## config.mk

```make
export PLATFORM = ihp-sg13g2
export DESIGN_NAME = memory_access_unit
export DESIGN_NICKNAME = d
export VERILOG_FILES = /design/src/rtl/memory_access_unit.sv
export SDC_FILE = /design/constraint.sdc
export NUM_CORES = 1
export LEC_CHECK = 0
export BUFFER_PORTS_ARGS = -buffer_cell sg13g2_buf_1
export CAP_MARGIN = 20
export CORE_UTILIZATION = 50
export DETAILED_ROUTE_END_ITERATION = 10
export PLACE_DENSITY = 0.88
export SETUP_SLACK_MARGIN = 0.5
export SLEW_MARGIN = 15
export SYNTH_ARGS = -nofsm -noshare
export SYNTH_HDL_FRONTEND = slang
export SYNTH_SLANG_ARGS = --single-unit
```

## constraint.sdc

```tcl
create_clock -name clk -period 5.6 [get_ports clk]
set_clock_uncertainty 0.15 [all_clocks]
set_input_delay 1.12 -clock clk [delete_from_list [all_inputs] [get_ports clk]]
set_output_delay 1.12 -clock clk [all_outputs]
set_load 0.01 [all_outputs]
```

## src/rtl/memory_access_unit.sv

```systemverilog
`default_nettype none
// ============================================================================
//  Module      : memory_access_unit (with fcpu_pkg)
//  Description : Runs stores, loads, I_OUTPUT and input-port loads against a
//                single-port data RAM and the byte-stream ports; loads report
//                their results on the CDB.
//  Revision    : 1.0 - initial release
// ============================================================================

package fcpu_pkg;
    localparam int DATA_W   = 32;
    localparam int RSV_ID_W = 4;
    localparam int INSTR_W  = 6;
    localparam int CDB_W    = RSV_ID_W + DATA_W;

    localparam logic [INSTR_W-1:0] I_LOAD    = 6'h01;
    localparam logic [INSTR_W-1:0] I_LOADB   = 6'h02;
    localparam logic [INSTR_W-1:0] I_STORE   = 6'h03;
    localparam logic [INSTR_W-1:0] I_STOREB  = 6'h04;
    localparam logic [INSTR_W-1:0] I_STORER  = 6'h05;
    localparam logic [INSTR_W-1:0] I_STORET  = 6'h06;
    localparam logic [INSTR_W-1:0] I_STORETB = 6'h07;
    localparam logic [INSTR_W-1:0] I_OUTPUT  = 6'h08;
endpackage

module memory_access_unit
    import fcpu_pkg::*;
#(
    parameter int MEM_ADDR_W = 16
) (
    input  logic                  clk,
    input  logic                  rst,
    input  logic                  i_valid,
    input  logic [INSTR_W-1:0]    i_opcode,
    input  logic [RSV_ID_W-1:0]   i_rsv_id,
    input  logic [DATA_W-1:0]     i_address,
    input  logic [DATA_W-1:0]     i_data,
    output logic                  i_ready,
    output logic                  mem_en,
    output logic                  mem_we,
    output logic [MEM_ADDR_W-1:0] mem_addr,
    output logic [DATA_W-1:0]     mem_wdata,
    input  logic [DATA_W-1:0]     mem_rdata,
    output logic                  out_valid,
    output logic [DATA_W-1:0]     out_data,
    input  logic                  out_ready,
    input  logic                  in_valid,
    input  logic [DATA_W-1:0]     in_data,
    output logic                  in_ready,
    output logic [CDB_W-1:0]      o_cdb,
    output logic                  o_cdb_valid,
    input  logic                  o_cdb_ready
);

    typedef enum logic [2:0] {
        S_IDLE      = 3'd0,
        S_LOAD_WAIT = 3'd1,
        S_IN_WAIT   = 3'd2,
        S_OUT_WAIT  = 3'd3,
        S_RESP      = 3'd4
    } state_t;

    state_t                r_state;
    state_t                w_next;
    logic [DATA_W-1:0]     r_result;
    logic [RSV_ID_W-1:0]   r_rsv_id;
    logic [DATA_W-1:0]     r_out_data;

    logic w_idle;
    logic w_accept;
    logic w_is_store;
    logic w_is_output;
    logic w_is_input;

    // Outputs stay quiet while reset is held, so acceptance is gated by rst too.
    assign w_idle      = (r_state == S_IDLE) && !rst;
    assign w_accept    = i_valid && w_idle;
    assign w_is_store  = (i_opcode == I_STORE)  || (i_opcode == I_STOREB) ||
                         (i_opcode == I_STORER) || (i_opcode == I_STORET) ||
                         (i_opcode == I_STORETB);
    assign w_is_output = (i_opcode == I_OUTPUT);
    assign w_is_input  = !w_is_store && !w_is_output && (&i_address);

    always_comb begin
        w_next      = r_state;
        i_ready     = 1'b0;
        mem_en      = 1'b0;
        mem_we      = 1'b0;
        mem_addr    = '0;
        mem_wdata   = '0;
        out_valid   = 1'b0;
        out_data    = '0;
        in_ready    = 1'b0;
        o_cdb       = '0;
        o_cdb_valid = 1'b0;
        case (r_state)
            S_IDLE: begin
                i_ready = w_idle;
                if (w_accept) begin
                    if (w_is_store) begin
                        mem_en    = 1'b1;
                        mem_we    = 1'b1;
                        mem_addr  = i_address[MEM_ADDR_W-1:0];
                        mem_wdata = i_data;
                    end else if (w_is_output) begin
                        w_next = S_OUT_WAIT;
                    end else if (w_is_input) begin
                        w_next = S_IN_WAIT;
                    end else begin
                        mem_en   = 1'b1;
                        mem_addr = i_address[MEM_ADDR_W-1:0];
                        w_next   = S_LOAD_WAIT;
                    end
                end
            end
            S_LOAD_WAIT: w_next = S_RESP;
            S_IN_WAIT: begin
                in_ready = 1'b1;
                if (in_valid) w_next = S_RESP;
            end
            S_OUT_WAIT: begin
                out_valid = 1'b1;
                out_data  = r_out_data;
                if (out_ready) w_next = S_IDLE;
            end
            S_RESP: begin
                o_cdb_valid = 1'b1;
                o_cdb       = {r_rsv_id, r_result};
                if (o_cdb_ready) w_next = S_IDLE;
            end
            default: w_next = S_IDLE;
        endcase
    end

    always_ff @(posedge clk or posedge rst) begin
        if (rst) begin
            r_state    <= S_IDLE;
            r_result   <= '0;
            r_rsv_id   <= '0;
            r_out_data <= '0;
        end else begin
            r_state <= w_next;
            if (w_accept && !w_is_store) begin
                if (w_is_output) r_out_data <= i_data;
                else             r_rsv_id   <= i_rsv_id;
            end
            if (r_state == S_LOAD_WAIT)           r_result <= mem_rdata;
            if (r_state == S_IN_WAIT && in_valid) r_result <= in_data;
        end
    end

endmodule

`default_nettype wire

```

# Word level (Yosys, flattened, before mapping)
# Index checks and enable logic that the tools add are counted.
[totals]
inputBits = 144
regBits = 71
word_cells = 71
[classes]
muxes = 32
bitwise = 1
eq_ne = 15
reduce_logical = 19
[op_table]
columns = ["op", "n"]
rows = [
  ["$mux W32", 6],
  ["$mux W16", 5],
  ["$mux W36", 1],
  ["$reduce_and A32 Y1", 1],
  ["$eq A6 B3 Y1 const B", 4],
  ["$mux W3", 5],
  ["$pmux W3 S5", 1],
  ["$mux W1", 12],
  ["$ne A2 B2 Y1 const B", 5],
  ["$eq A3 B2 Y1 const B", 2],
  ["$eq A6 B2 Y1 const B", 1],
  ["$eq A6 B4 Y1 const B", 1],
  ["$logic_and A1 B1 Y1", 6],
  ["$reduce_and A5 Y1", 1],
  ["$logic_or A1 B1 Y1", 4],
  ["$mux W2", 2],
  ["$reduce_and A2 Y1", 2],
  ["$eq A3 B1 Y1 const B", 1],
  ["$eq A3 B3 Y1 const B", 1],
  ["$logic_not A1 Y1", 3],
  ["$logic_not A3 Y1", 1],
  ["$reduce_bool A2 Y1", 1],
  ["$not A1 Y1", 1],
]

# Longest topological paths before layout
# Gate-level depths: netlist of run 1.
[depth]
depth_word = 13
mapped_depth = 7
mapped_depth_nobuf = 4

# Least setup slack after synthesis of run 1
# OpenSTA, ideal clock, no wires.
[synth_timing]
path_kind = "input to output"
from = "input port i_address[3]"
to = "output port mem_addr[10]"
setup_slack_ps = 2483
arrival_time_ps = 1847
required_time_ps = 4330
n_path_buf = 2
stages = 6
cell_sequence = "nand4_1 nor4_1 and4_1 buf_4 buf_8 nor3_2"
[synth_via]
elab_chain_cells = 7
[synth_lines]
columns = ["item", "line_no", "source"]
rows = [
  ["start: declaration", "36", "input logic [DATA_W-1:0] i_address,"],
  ["$reduce_and A32 Y1", "82", "assign w_is_input = !w_is_store && !w_is_output && (&i_address);"],
  ["$logic_and A1 B1 Y1", "82", ""],
  ["$mux W16", "107", "end else if (w_is_input) begin"],
  ["$mux W16", "105", "end else if (w_is_output) begin"],
  ["$mux W16", "100", "if (w_is_store) begin"],
  ["$mux W16", "99", "if (w_accept) begin"],
  ["$mux W16", "96", "case (r_state)"],
  ["end: declaration", "41", "output logic [MEM_ADDR_W-1:0] mem_addr,"],
]
# Every way passes these cells.

# Final worst setup path of run 1
[layout_timing]
from = "input port i_opcode[0]"
to = "output port mem_wdata[26]"
[layout_via]
elab_chain_cells = 8
[layout_lines]
columns = ["item", "line_no", "source"]
rows = [
  ["start: declaration", "34", "input logic [INSTR_W-1:0] i_opcode,"],
  ["$eq A6 B2 Y1 / $eq A6 B3 Y1 (equally long branches)", "78", "assign w_is_store = (i_opcode == I_STORE) || (i_opcode == I_STOREB) ||"],
  ["$logic_or A1 B1 Y1 (2 in series)", "78", ""],
  ["$logic_or A1 B1 Y1", "79", "(i_opcode == I_STORER) || (i_opcode == I_STORET) ||"],
  ["$logic_or A1 B1 Y1 (*)", "79", ""],
  ["$mux W32 (*)", "100", ""],
  ["$mux W32 (*)", "99", ""],
  ["$mux W32 (*)", "96", ""],
  ["end: declaration", "42", "output logic [DATA_W-1:0] mem_wdata,"],
]
# Every way passes the cells marked *; elsewhere a longest branch is shown, timed or not.

==> run summary, run 1 <==
Syn Nets = 523
# IOs = 266
H-tree depth = 4
slowest stage delay, CP = 0.23 ns
First-pass DRT Iterations = 4
ranking of synthesized cells by area = dfrbpq_1, mux2_1, and2_1, buf_16, buf_8
post-DR vias/cell = 5.414
vias in the first global route = 3902
hold buffer count at CTS = 0
Final Cycle Share = 0.6571
max-fanout violation count = 1
Psw = 275.6 uW
largest net degree at the start of global routing = 17
share of post-route cells with drive strength above 1 = 0.05271
CP max FO = 8
row cnt = 32
top cell type by total area after synthesis = dfrbpq_1
Yosys top cell area share = 0.4638
Sw Share = 0.1865
post-route ant nets = 0
placed inst area = 9206 um^2
n_diodes = 0
wire per inst = 27.81 um
Top cell by count, worst path = buf_1
P_int = 1202 uW
All-Layer GR Usage = 0.1003
total power = 1478 uW
Cell Pwr Density = 153.2 nW/um^2
Achievable Freq = 0.2718 GHz
Total Wirelength = 19.00 mm
status = finished, violations left
Core Area = 14750 um^2
slew margin rel. = 0.8233
failing checks = max-fanout violations
Final TNS setup = 0 ns
Initial Utilization = 0.5085
Sink Count = 71
Synth Warn # = 1
total congestion overflow = 0
commonest non-fill, non-tap cell in the layout = buf_1
RSZ-0062 raised after global routing = false
HPWL after detailed placement = 16.51 mm
Final setup viols = 0
Finished Cell Area = 9647 um^2
Synth Instances = 379
hold crit path type = reg -> reg
CTS tree = done
Crit path required time = 4.33 ns
post-synthesis register bit count = 71
Synth cell types = 28
clk root buf = buf_4
Worst-Margin Slew = 0.4430 ns
die height = 157.5 um
Reg power frac = 0.592
Reg clk slew, reported paths = 0.03 ns
initial antenna violation count = 0
Arr. time, crit path = 2.41 ns
Startpoint Class = primary input
mapped cell area = 7499 um^2
Hold Fails Final Rpt = 0
CTS Buf Count = 17
first-pass GRT wire length = 27.95 mm
most frequent cells in the layout = buf_1, and2_1, mux2_1
Skew-Pair Late Insertion Delay = 0.32 ns
vias = 3698
CTS max path bufs = 2
crit path cell chain = buf_1 -> a21oi_1 -> or4_1 -> nor2_2 -> buf_1 -> buf_1 -> buf_1 -> and2_1 -> buf_1
initial DRC count = 176
nets = 820
fin crit period = 3.680 ns
Buffers on Ports = 265
sequential area share after synthesis = 0.4638
synthesized area per cell = 19.79 um^2
RD Place Congestion = 0.6082
Clock power frac = 0.242
critical path class = in -> out
Die ar. = 24800 um^2
post-CTS sizing = 0
Layout area overhead = 28.65%
Comb power frac = 0.166
die width = 157.5 um
Tap Cells = 0
max-slew violation count = 0
# DRC = 0
critical path's slowest cell = or4_1
endpoint class of the critical path = output pin
number of setup buffers added after CTS = 0
max_cap viols = 0
Leakage = 0.3887 uW
Max VDD drop = 0.003275 V
[critical path, delay by kind of cell]
family,cells,cell delay (ns)
and+or+nand+nor,3,0.50
AOI/OAI and AO/OA,1,0.08
buffers and inverters,5,0.70
[cells in the mapped netlist, drive strengths merged]
master    n
and2    102
nor4      4
nor2b     4
and3      1
inv      20
nand2     5
buf      29
mux2    100
or4       1
nor2      4
nand3b    1
o21ai     2
and4      1
nand2b    2
dfrbpq   71
nand4    10
nor3     18
nand3     1
a21oi     3
[metrics by stage]
stage                     worst slack (ns)    util  instances  hold WS (ns)
after floorplan                      2.483       -        379        0.1442
after global placement               2.000  0.6243        657        0.1577
after detailed placement             1.930  0.6243        657        0.1593
after CTS                            1.928  0.6542        683        0.1684
after global routing                 1.803  0.6542        683        0.1774
final                                1.920  0.6542        683        0.1658
[state kept, by name (all words and copies together), names as in the netlist]
| register | count |
|---|---|
| r_state | 3 |
| r_rsv_id | 4 |
| r_out_data | 32 |
| r_result | 32 |
[layout make-up]
class,instances,area [um^2]
Clock buffer,17,391.9
Timing Repair Buffer,307,2228
Fill cell,689,5100
Clock inverter,9,48.99
Sequential cell,71,3478
Inverter,20,108.9
Multi-Input combinational cell,259,3391
[cell families (layout without fill, tap and decap cells)]
group / count (synthesis) / in the layout / share of synthesized area
flops: 71 / 71 / 0.4638
compound gates: 5 / 5 / 0.006049
buf+inv: 49 / 353 / 0.08396
mux: 100 / 100 / 0.2427
simple gates: 154 / 154 / 0.2035
[layer usage]
metal | global-route usage | up-vias | routed length, um
Metal2 | 0.2579 | 1674 | 10280
Metal4 | 0.001477 | 0 | 605
Metal3 | 0.1535 | 91 | 8109
Metal5 | 0 | - | 0
Metal1 | - | 1933 | -
[power by group through the flow]
| stage | Combinational [uW] | Clock [uW] | Sequential, uW |
|---|---|---|---|
| 5_1_grt | 268 | 386 | 883 |
| 2_1_floorplan | 173 | 0 | 869 |
| 3_3_place_gp | 235 | 0 | 876 |
| 6_report | 246 | 357 | 874 |
| 4_1_cts | 248 | 363 | 875 |
| 3_5_place_dp | 244 | 0 | 881 |
[final timing paths]
| path | cells past startpoint | startpoint | slack [ns] | to |
|---|---|---|---|---|
| max | 9 | i_opcode[0] | 1.92 | mem_wdata[26] |
| min | 1 | r_out_data[22]$_DFFE_PP0P_ | 0.17 | r_out_data[22]$_DFFE_PP0P_ |
| max reg2reg | 7 | r_state[1]$_DFFE_PP0P_ | 3.56 | r_result[25]$_DFFE_PP0P_ |
| min reg2reg | 1 | r_out_data[22]$_DFFE_PP0P_ | 0.17 | r_out_data[22]$_DFFE_PP0P_ |
| max in group asynchronous | 5 | rst | 3.71 | r_out_data[8]$_DFFE_PP0P_ |
| min in group asynchronous | 3 | rst | 1.09 | r_state[0]$_DFFE_PP0P_ |
No activity file was read; power rests on OpenSTA's default activity.
==> inputs of run 2 (changes only) <==
--- a/config.mk
+++ b/config.mk
@@ -5,11 +5,12 @@
 export SDC_FILE = /design/constraint.sdc
 export NUM_CORES = 1
 export LEC_CHECK = 0
+export ABC_AREA = 1
 export BUFFER_PORTS_ARGS = -buffer_cell sg13g2_buf_1
 export CAP_MARGIN = 20
-export CORE_UTILIZATION = 50
+export CORE_UTILIZATION = 47
 export DETAILED_ROUTE_END_ITERATION = 10
-export PLACE_DENSITY = 0.88
+export PLACE_DENSITY = 0.83
 export SETUP_SLACK_MARGIN = 0.5
 export SLEW_MARGIN = 15
 export SYNTH_ARGS = -nofsm -noshare
==> constraint.sdc (replaced) <==
create_clock -name clk -period 3.8 [get_ports clk]
set_clock_uncertainty 0.15 [all_clocks]
set_input_delay 0.76 -clock clk [delete_from_list [all_inputs] [get_ports clk]]
set_output_delay 0.76 -clock clk [all_outputs]
set_load 0.01 [all_outputs]
==> run 2 against run 1 <==
  * The flow still finishes with violations (max-fanout violations)
  * Register-to-register slack worse by 1.6 ns
  * Non-clock buffer count up 14
  * Count of clock-buffer cells in the layout unchanged
  * Wire length down 1.7%
  * Largest power group unchanged
  * Die area up 6.6%
==> run summary, run 2 <==
first-pass GRT wire length = 28.64 mm (was 27.95 mm)
CP max FO = 8 (unchanged)
die height = 162.5 um (was 157.5 um)
die width = 162.5 um (was 157.5 um)
Arr. time, crit path = 1.81 ns (was 2.41 ns)
Die ar. = 26420 um^2 (was 24800 um^2)
# IOs = 266 (unchanged)
Commonest cells post-synth = inv_1, nor2_1, dfrbpq_1 (was and2_1, mux2_1, dfrbpq_1)
number of setup buffers added after CTS = 0 (unchanged)
row cnt = 33 (was 32)
Fin Hold WS = 0.1510 ns (was 0.1658 ns)
Final TNS setup = 0 ns (unchanged)
RSZ-0062 raised after global routing = false (unchanged)
Syn Nets = 708 (was 523)
largest net degree at the start of global routing = 17 (unchanged)
post-synthesis register bit count = 71 (unchanged)
Clock power frac = 0.244 (was 0.242)
fin crit period = 2.721 ns
Metal2 global-route usage = 0.2264 (was 0.2579)
Critical R2R Launch = r_state[0]$_DFFE_PP0P_ (was r_state[1]$_DFFE_PP0P_)
Hold Fails Final Rpt = 0 (unchanged)
First-pass DRT Iterations = 4 (unchanged)
clk root buf = buf_4 (unchanged)
Reg clk slew, reported paths = 0.03 ns (about the same)
hold crit path type = reg -> reg (unchanged)
Psw = 450.9 uW (was 275.6 uW)
Synth Instances = 564 (was 379)
Final Cycle Share = 0.7161
crit path cell chain = buf_1 -> nor2_1 -> nand2_1 -> nor2_1 -> nor2_1 -> nand3_1 -> nand3_1 -> buf_1 -> buf_1 -> nor2b_1 -> buf_1 (was buf_1 -> a21oi_1 -> or4_1 -> nor2_2 -> buf_1 -> buf_1 -> buf_1 -> and2_1 -> buf_1)
Sink Count = 71 (unchanged)
H-tree depth = 4 (unchanged)
Reg power frac = 0.580 (was 0.592)
post-CTS sizing = 0 (unchanged)
hold buffer count at CTS = 0 (unchanged)
cell with the most instances after synthesis = inv_1 (was and2_1)
Leakage = 0.4214 uW (was 0.3887 uW)
Crit path required time = 2.89 ns (was 4.33 ns)
Worst-Margin Slew = 0.2238 ns (was 0.4430 ns)
CTS tree = done (unchanged)
Layout area overhead = 29.24% (was 28.65%)
mapped cell area = 7646 um^2 (was 7499 um^2)
HPWL after detailed placement = 16.28 mm (was 16.51 mm)
max_cap viols = 0 (unchanged)
HP Start = r_out_data[1]$_DFFE_PP0P_ (was r_out_data[22]$_DFFE_PP0P_)
RD Place Congestion = 0.5951 (was 0.6082)
n_diodes = 0 (unchanged)
Synth cell types = 21 (was 28)
critical path launch point = i_opcode[4] (was i_opcode[0])
post-route ant nets = 0 (unchanged)
Tap Cells = 0 (unchanged)
max-fanout violation count = 1 (unchanged)
CTS max path bufs = 2 (unchanged)
critical path class = in -> out (unchanged)
top_reg_cell synth = dfrbpq_1 (unchanged)
Yosys top cell area share = 0.4549 (was 0.4638)
Skew-Pair Late Insertion Delay = 0.33 ns (was 0.32 ns)
top cell type by total area after synthesis = dfrbpq_1 (unchanged)
fill count = 884 (was 689)
crit path buf inv count = 4 (was 5)
Largest regs = r_out_data x32, r_result x32, r_rsv_id x4 (unchanged)
Top cell by count, worst path = buf_1 (unchanged)
Sw Share = 0.2097 (was 0.1865)
post-DR vias/cell = 4.882 (was 5.414)
Buffers on Ports = 265 (unchanged)
Metal3 usage = 0.1628 (was 0.1535)
most frequent cells in the layout = buf_1, inv_1, nor2_1 (was buf_1, and2_1, mux2_1)
Cell Pwr Density = 217.6 nW/um^2 (was 153.2 nW/um^2)
wire per inst = 21.25 um (was 27.81 um)
Metal4 GRT Util = 0 (was 0.001477)
Startpoint Class = primary input (unchanged)
max-slew violation count = 0 (unchanged)
nets = 1016 (was 820)
vias in the first global route = 4526 (was 3902)
CTS Buf Count = 17 (unchanged)
vias = 4291 (was 3698)
total power = 2150 uW (was 1478 uW)
slew margin rel. = 0.9107 (was 0.8233)
r2r setup slk = 1.98 ns (was 3.56 ns)
failing checks = max-fanout violations (unchanged)
Comb power frac = 0.176 (was 0.166)
Most Used Layer, Global Route = Metal2 (unchanged)
critical path's slowest cell = buf_1 (was or4_1)
Total Wirelength = 18.68 mm (was 19.00 mm)
Achievable Freq = 0.3675 GHz
initial DRC count = 123 (was 176)
CP top delay family = simple AND/OR/NAND/NOR gates (was buffers and inverters)
ranking of synthesized cells by area = dfrbpq_1, o21ai_1, nor2_1, inv_1, a21oi_1 (was dfrbpq_1, mux2_1, and2_1, buf_16, buf_8)
endpoint class of the critical path = output pin (unchanged)
Initial Utilization = 0.4819 (was 0.5085)
synthesized area per cell = 13.56 um^2 (was 19.79 um^2)
Final setup viols = 0 (unchanged)
All-Layer GR Usage = 0.09573 (was 0.1003)
Max VDD drop = 0.003034 V (was 0.003275 V)
# DRC = 0 (unchanged)
Layout Utilization = 0.6228 (was 0.6542)
P_int = 1699 uW (was 1202 uW)
status = finished, violations left (unchanged)
Core Area = 15870 um^2 (was 14750 um^2)
commonest non-fill, non-tap cell in the layout = buf_1 (unchanged)
initial antenna violation count = 0 (unchanged)
Synth Warn # = 1 (unchanged)
slowest stage delay, CP = 0.16 ns (was 0.23 ns)
sequential area share after synthesis = 0.4549 (was 0.4638)
total congestion overflow = 0 (unchanged)
share of post-route cells with drive strength above 1 = 0.06371 (was 0.05271)
-- run 2: cell count changes in the layout (fill, tap and decap cells not counted), sizes merged, moves of 58 or more --
cell and delta:
and2 -102, nor2 +85, inv +96, o21ai +67
mux2 -100, nand2 +58, a21oi +63
-- run 2: kinds of logic (layout without fill, tap and decap cells) --
logic type             count (synthesis)  in the layout  synth area share
and+or+nand+nor                      209            209            0.2285
buffers and inverters                148            463            0.1547
AOI/OAI and AO/OA                    136            136            0.1618
DFF                                   71             71            0.4549
-- run 2: worst paths after layout --
path,to,cells past startpoint
worst max-delay path,mem_addr[7],11
worst min-delay path,r_out_data[1]$_DFFE_PP0P_,2
worst max register to register,r_out_data[21]$_DFFE_PP0P_,10
worst min register to register,r_out_data[1]$_DFFE_PP0P_,2
max in group asynchronous,r_result[15]$_DFFE_PP0P_,5
min in group asynchronous,r_state[0]$_DFFE_PP0P_,2
-- run 2: through the flow --
| stage | cells | setup WS [ns] | area [um^2] |
|---|---|---|---|
| after global routing | 879 | 0.9567 | 9881 |
| after floorplan | 564 | 1.444 | 7646 |
| after global placement | 853 | 1.112 | 9440 |
| final | 879 | 1.079 | 9881 |
| after detailed placement | 853 | 1.079 | 9440 |
| after CTS | 879 | 1.075 | 9881 |
-- run 2: worst register-to-register path, stage by stage, from the launching register on --
cell and delay (ns):
dfrbpq_1 0.21, inv_4 0.03, nand3_1 0.12, nor3_2 0.16
nand2_2 0.11, nor2_2 0.17, buf_1 0.22, buf_1 0.21
buf_1 0.20, nand2_2 0.07, o21ai_1 0.05
-- run 2: area by class of cell --
type | instances | area, um^2 | share of cell area
clock buffers | 17 | 391.9 | 0.03966
clock inverters | 9 | 48.99 | 0.004958
inverters | 116 | 647.7 | 0.06555
multi-input cells | 345 | 2985 | 0.3021
flip-flops and latches | 71 | 3478 | 0.3520
repair buffers | 321 | 2330 | 0.2358
-- run 2: power by group through the flow --
stage / sequential, uW / clock [uW] / combinational [uW]
floorplan: 1250 / 0 / 250
global placement: 1250 / 0 / 372
detailed placement: 1260 / 0 / 379
CTS: 1250 / 537 / 382
global route: 1260 / 575 / 432
finish: 1250 / 525 / 379
-- run 2: per-layer routing --
metal / wire length (um) / share of wire / up-vias
Metal5: 0 / 0 / -
Metal4: 131 / 0.0070 / 0
Metal3: 9030 / 0.48 / 29
Metal2: 9517 / 0.51 / 1873
Metal1: - / - / 2389
==> inputs of run 3 (changes only) <==
--- a/config.mk
+++ b/config.mk
@@ -5,12 +5,12 @@
 export SDC_FILE = /design/constraint.sdc
 export NUM_CORES = 1
 export LEC_CHECK = 0
-export ABC_AREA = 1
+export ABC_AREA = 0
 export BUFFER_PORTS_ARGS = -buffer_cell sg13g2_buf_1
 export CAP_MARGIN = 20
-export CORE_UTILIZATION = 47
+export CORE_UTILIZATION = 46
 export DETAILED_ROUTE_END_ITERATION = 10
-export PLACE_DENSITY = 0.83
+export PLACE_DENSITY = 0.82
 export SETUP_SLACK_MARGIN = 0.5
 export SLEW_MARGIN = 15
 export SYNTH_ARGS = -nofsm -noshare
==> constraint.sdc (replaced) <==
create_clock -name clk -period 2.68 [get_ports clk]
set_clock_uncertainty 0.15 [all_clocks]
set_input_delay 0.536 -clock clk [delete_from_list [all_inputs] [get_ports clk]]
set_output_delay 0.536 -clock clk [all_outputs]
set_load 0.01 [all_outputs]
==> run 3 against run 2 <==
  * Highest routed layer is now Metal5
  * Largest power group unchanged
  * Register-to-register slack lost 0.92 ns
  * Cell area shrank 0.17%
  * First-iteration DRC count grew 34%
  * Final cell count shrank 21%
  * Clock power grew 44%
  * Critical path depth shrank 4
  * The run still ends with max-fanout violations unresolved
==> run summary, run 3 (same netlist as run 1, synthesis figures left out) <==
Metal2 global-route usage = 0.2612 (was 0.2264)
max_cap viols = 0 (unchanged)
Multi-input gate area = 3429 um^2 (was 2985 um^2)
Arr. time, crit path = 1.45 ns (was 1.81 ns)
vias = 3694 (was 4291)
CTS tree = done (unchanged)
Metal4 GRT Util = 0.003643 (was 0)
Layout area overhead = 31.55% (was 29.24%)
failing checks = max-fanout violations (unchanged)
share of post-route cells with drive strength above 1 = 0.09026 (was 0.06371)
max-fanout violation count = 1 (unchanged)
Max VDD drop = 0.004811 V (was 0.003034 V)
n_diodes = 0 (unchanged)
wire per inst = 27.91 um (was 21.25 um)
fin cells = 698 (was 879)
# DRC = 0 (unchanged)
vias in the first global route = 3899 (was 4526)
CTS Buf Count = 17 (unchanged)
Leakage = 0.4351 uW (was 0.4214 uW)
fin crit period = 2.131 ns
clk root buf = buf_4 (unchanged)
Worst-Margin Slew = 0.4683 ns (was 0.2238 ns)
endpoint class of the critical path = output pin (unchanged)
Cell Pwr Density = 315.0 nW/um^2 (was 217.6 nW/um^2)
hold buffer count at CTS = 0 (unchanged)
largest net degree at the start of global routing = 17 (unchanged)
H-tree depth = 4 (unchanged)
Largest regs = r_out_data x32, r_result x32, r_rsv_id x4 (unchanged)
Total Wirelength = 19.48 mm (was 18.68 mm)
post-DR vias/cell = 5.292 (was 4.882)
status = finished, violations left (unchanged)
All-Layer GR Usage = 0.09751 (was 0.09573)
Most Used Layer, Global Route = Metal2 (unchanged)
total power = 3107 uW (was 2150 uW)
total congestion overflow = 0 (unchanged)
Crit path required time = 1.99 ns (was 2.89 ns)
Metal3 routed WL = 7.821 mm (was 9.030 mm)
Sink Count = 71 (unchanged)
first-pass GRT wire length = 28.56 mm (was 28.64 mm)
initial DRC count = 165 (was 123)
critical path class = in -> out (unchanged)
Final Cycle Share = 0.7953
slew margin rel. = 0.8132 (was 0.9107)
row cnt = 33 (unchanged)
CP max FO = 6 (was 8)
Core Area = 15870 um^2 (unchanged)
Buffers on Ports = 265 (unchanged)
Placed Cells incl. Taps = 661 (was 853)
most frequent cells in the layout = buf_1, and2_1, mux2_1 (was buf_1, inv_1, nor2_1)
hold crit path type = reg -> reg (unchanged)
commonest non-fill, non-tap cell in the layout = buf_1 (unchanged)
post-route ant nets = 0 (unchanged)
r2r setup slk = 1.06 ns (was 1.98 ns)
wire length on Metal2 = 11.10 mm (was 9.517 mm)
fill count = 830 (was 884)
Tap Cells = 0 (unchanged)
Metal4 routed WL = 555 um (was 131 um)
First-pass DRT Iterations = 4 (unchanged)
Startpoint Class = primary input (unchanged)
Final setup viols = 0 (unchanged)
Reg clk slew, reported paths = 0.04 ns (was 0.03 ns)
initial antenna violation count = 0 (unchanged)
Hold Fails Final Rpt = 0 (unchanged)
RD Place Congestion = 0.6233 (was 0.5951)
nets = 835 (was 1016)
RSZ-0062 raised after global routing = true (was false)
Die ar. = 26460 um^2 (was 26420 um^2)
CTS max path bufs = 2 (unchanged)
die width = 162.7 um (was 162.5 um)
HPWL after detailed placement = 16.53 mm (was 16.28 mm)
Achievable Freq = 0.4692 GHz
total area of sequential cells = 3484 um^2 (was 3478 um^2)
# IOs = 266 (unchanged)
Initial Utilization = 0.4726 (was 0.4819)
max-slew violation count = 0 (unchanged)
Metal3 usage = 0.1397 (was 0.1628)
Skew-Pair Late Insertion Delay = 0.33 ns (about the same)
die height = 162.7 um (was 162.5 um)
Final TNS setup = 0 ns (unchanged)
[run 3: cell types whose count changed in the layout (fill, tap and decap cells not counted), sizes merged, moves of 4 or more]
cell | previous run | this run
nor3 | 5 | 18
a21oi | 66 | 3
nor2b | 48 | 4
inv | 125 | 29
mux2 | 0 | 100
nand2 | 63 | 5
o21ai | 69 | 2
nand4 | 0 | 10
nor4 | 0 | 4
and2 | 0 | 102
nor2 | 89 | 4
[run 3: metrics by stage]
stage	hold WS, ns	cell area (um^2)	worst slack [ns]	util
2_1_floorplan	0.1442	7499	0.5484	-
3_3_place_gp	0.1575	9241	0.3664	0.5824
3_5_place_dp	0.1596	9241	0.2579	0.5824
4_1_cts	0.1691	9772	0.5041	0.6159
5_1_grt	0.1814	9865	0.4799	0.6217
6_report	0.1584	9865	0.5487	0.6217
[run 3: critical path, cell delays in order]
cell,delay [ns]
buf_1,0.07
nand4_1,0.14
nor4_2,0.19
and4_2,0.23
buf_2,0.12
nor3_1,0.06
buf_1,0.10
[run 3: routing by layer]
layer | part of all wire | up-vias
Metal4 | 0.028 | 2
Metal1 | - | 1966
Metal2 | 0.57 | 1636
Metal5 | 0.00031 | -
Metal3 | 0.40 | 90
[run 3: final timing paths]
kind                                              end              startpoint  depth (start not counted)
max                                       mem_addr[4]           i_address[10]                          7
min                            r_state[2]$_DFFE_PP0P_  r_state[2]$_DFFE_PP0P_                          1
max reg2reg                r_out_data[26]$_DFFE_PP0P_  r_state[1]$_DFFE_PP0P_                          6
min reg2reg                    r_state[2]$_DFFE_PP0P_  r_state[2]$_DFFE_PP0P_                          1
max in group asynchronous  r_out_data[26]$_DFFE_PP0P_                     rst                          5
min in group asynchronous      r_state[1]$_DFFE_PP0P_                     rst                          2
[run 3: report_power, final]
| group | switching, uW | internal, uW |
|---|---|---|
| sequential | 79.9 | 1750 |
| clock | 299 | 459 |
| combinational | 210 | 309 |
| total | 588 | 2520 |
[run 3: timing repair]
action                                  CTS  global route
endpoints found under the setup margin   67            62
pin swaps                                 2             8
setup buffers                             3             8
resized for setup                        13            13
[run 3: layout make-up]
| type | instances | area share |
|---|---|---|
| Clock buffer | 17 | 0.03973 |
| Clock inverter | 9 | 0.004966 |
| Inverter | 20 | 0.01104 |
| Multi-Input combinational cell | 259 | 0.3476 |
| Timing Repair Buffer | 322 | 0.2435 |
| Sequential cell | 71 | 0.3531 |
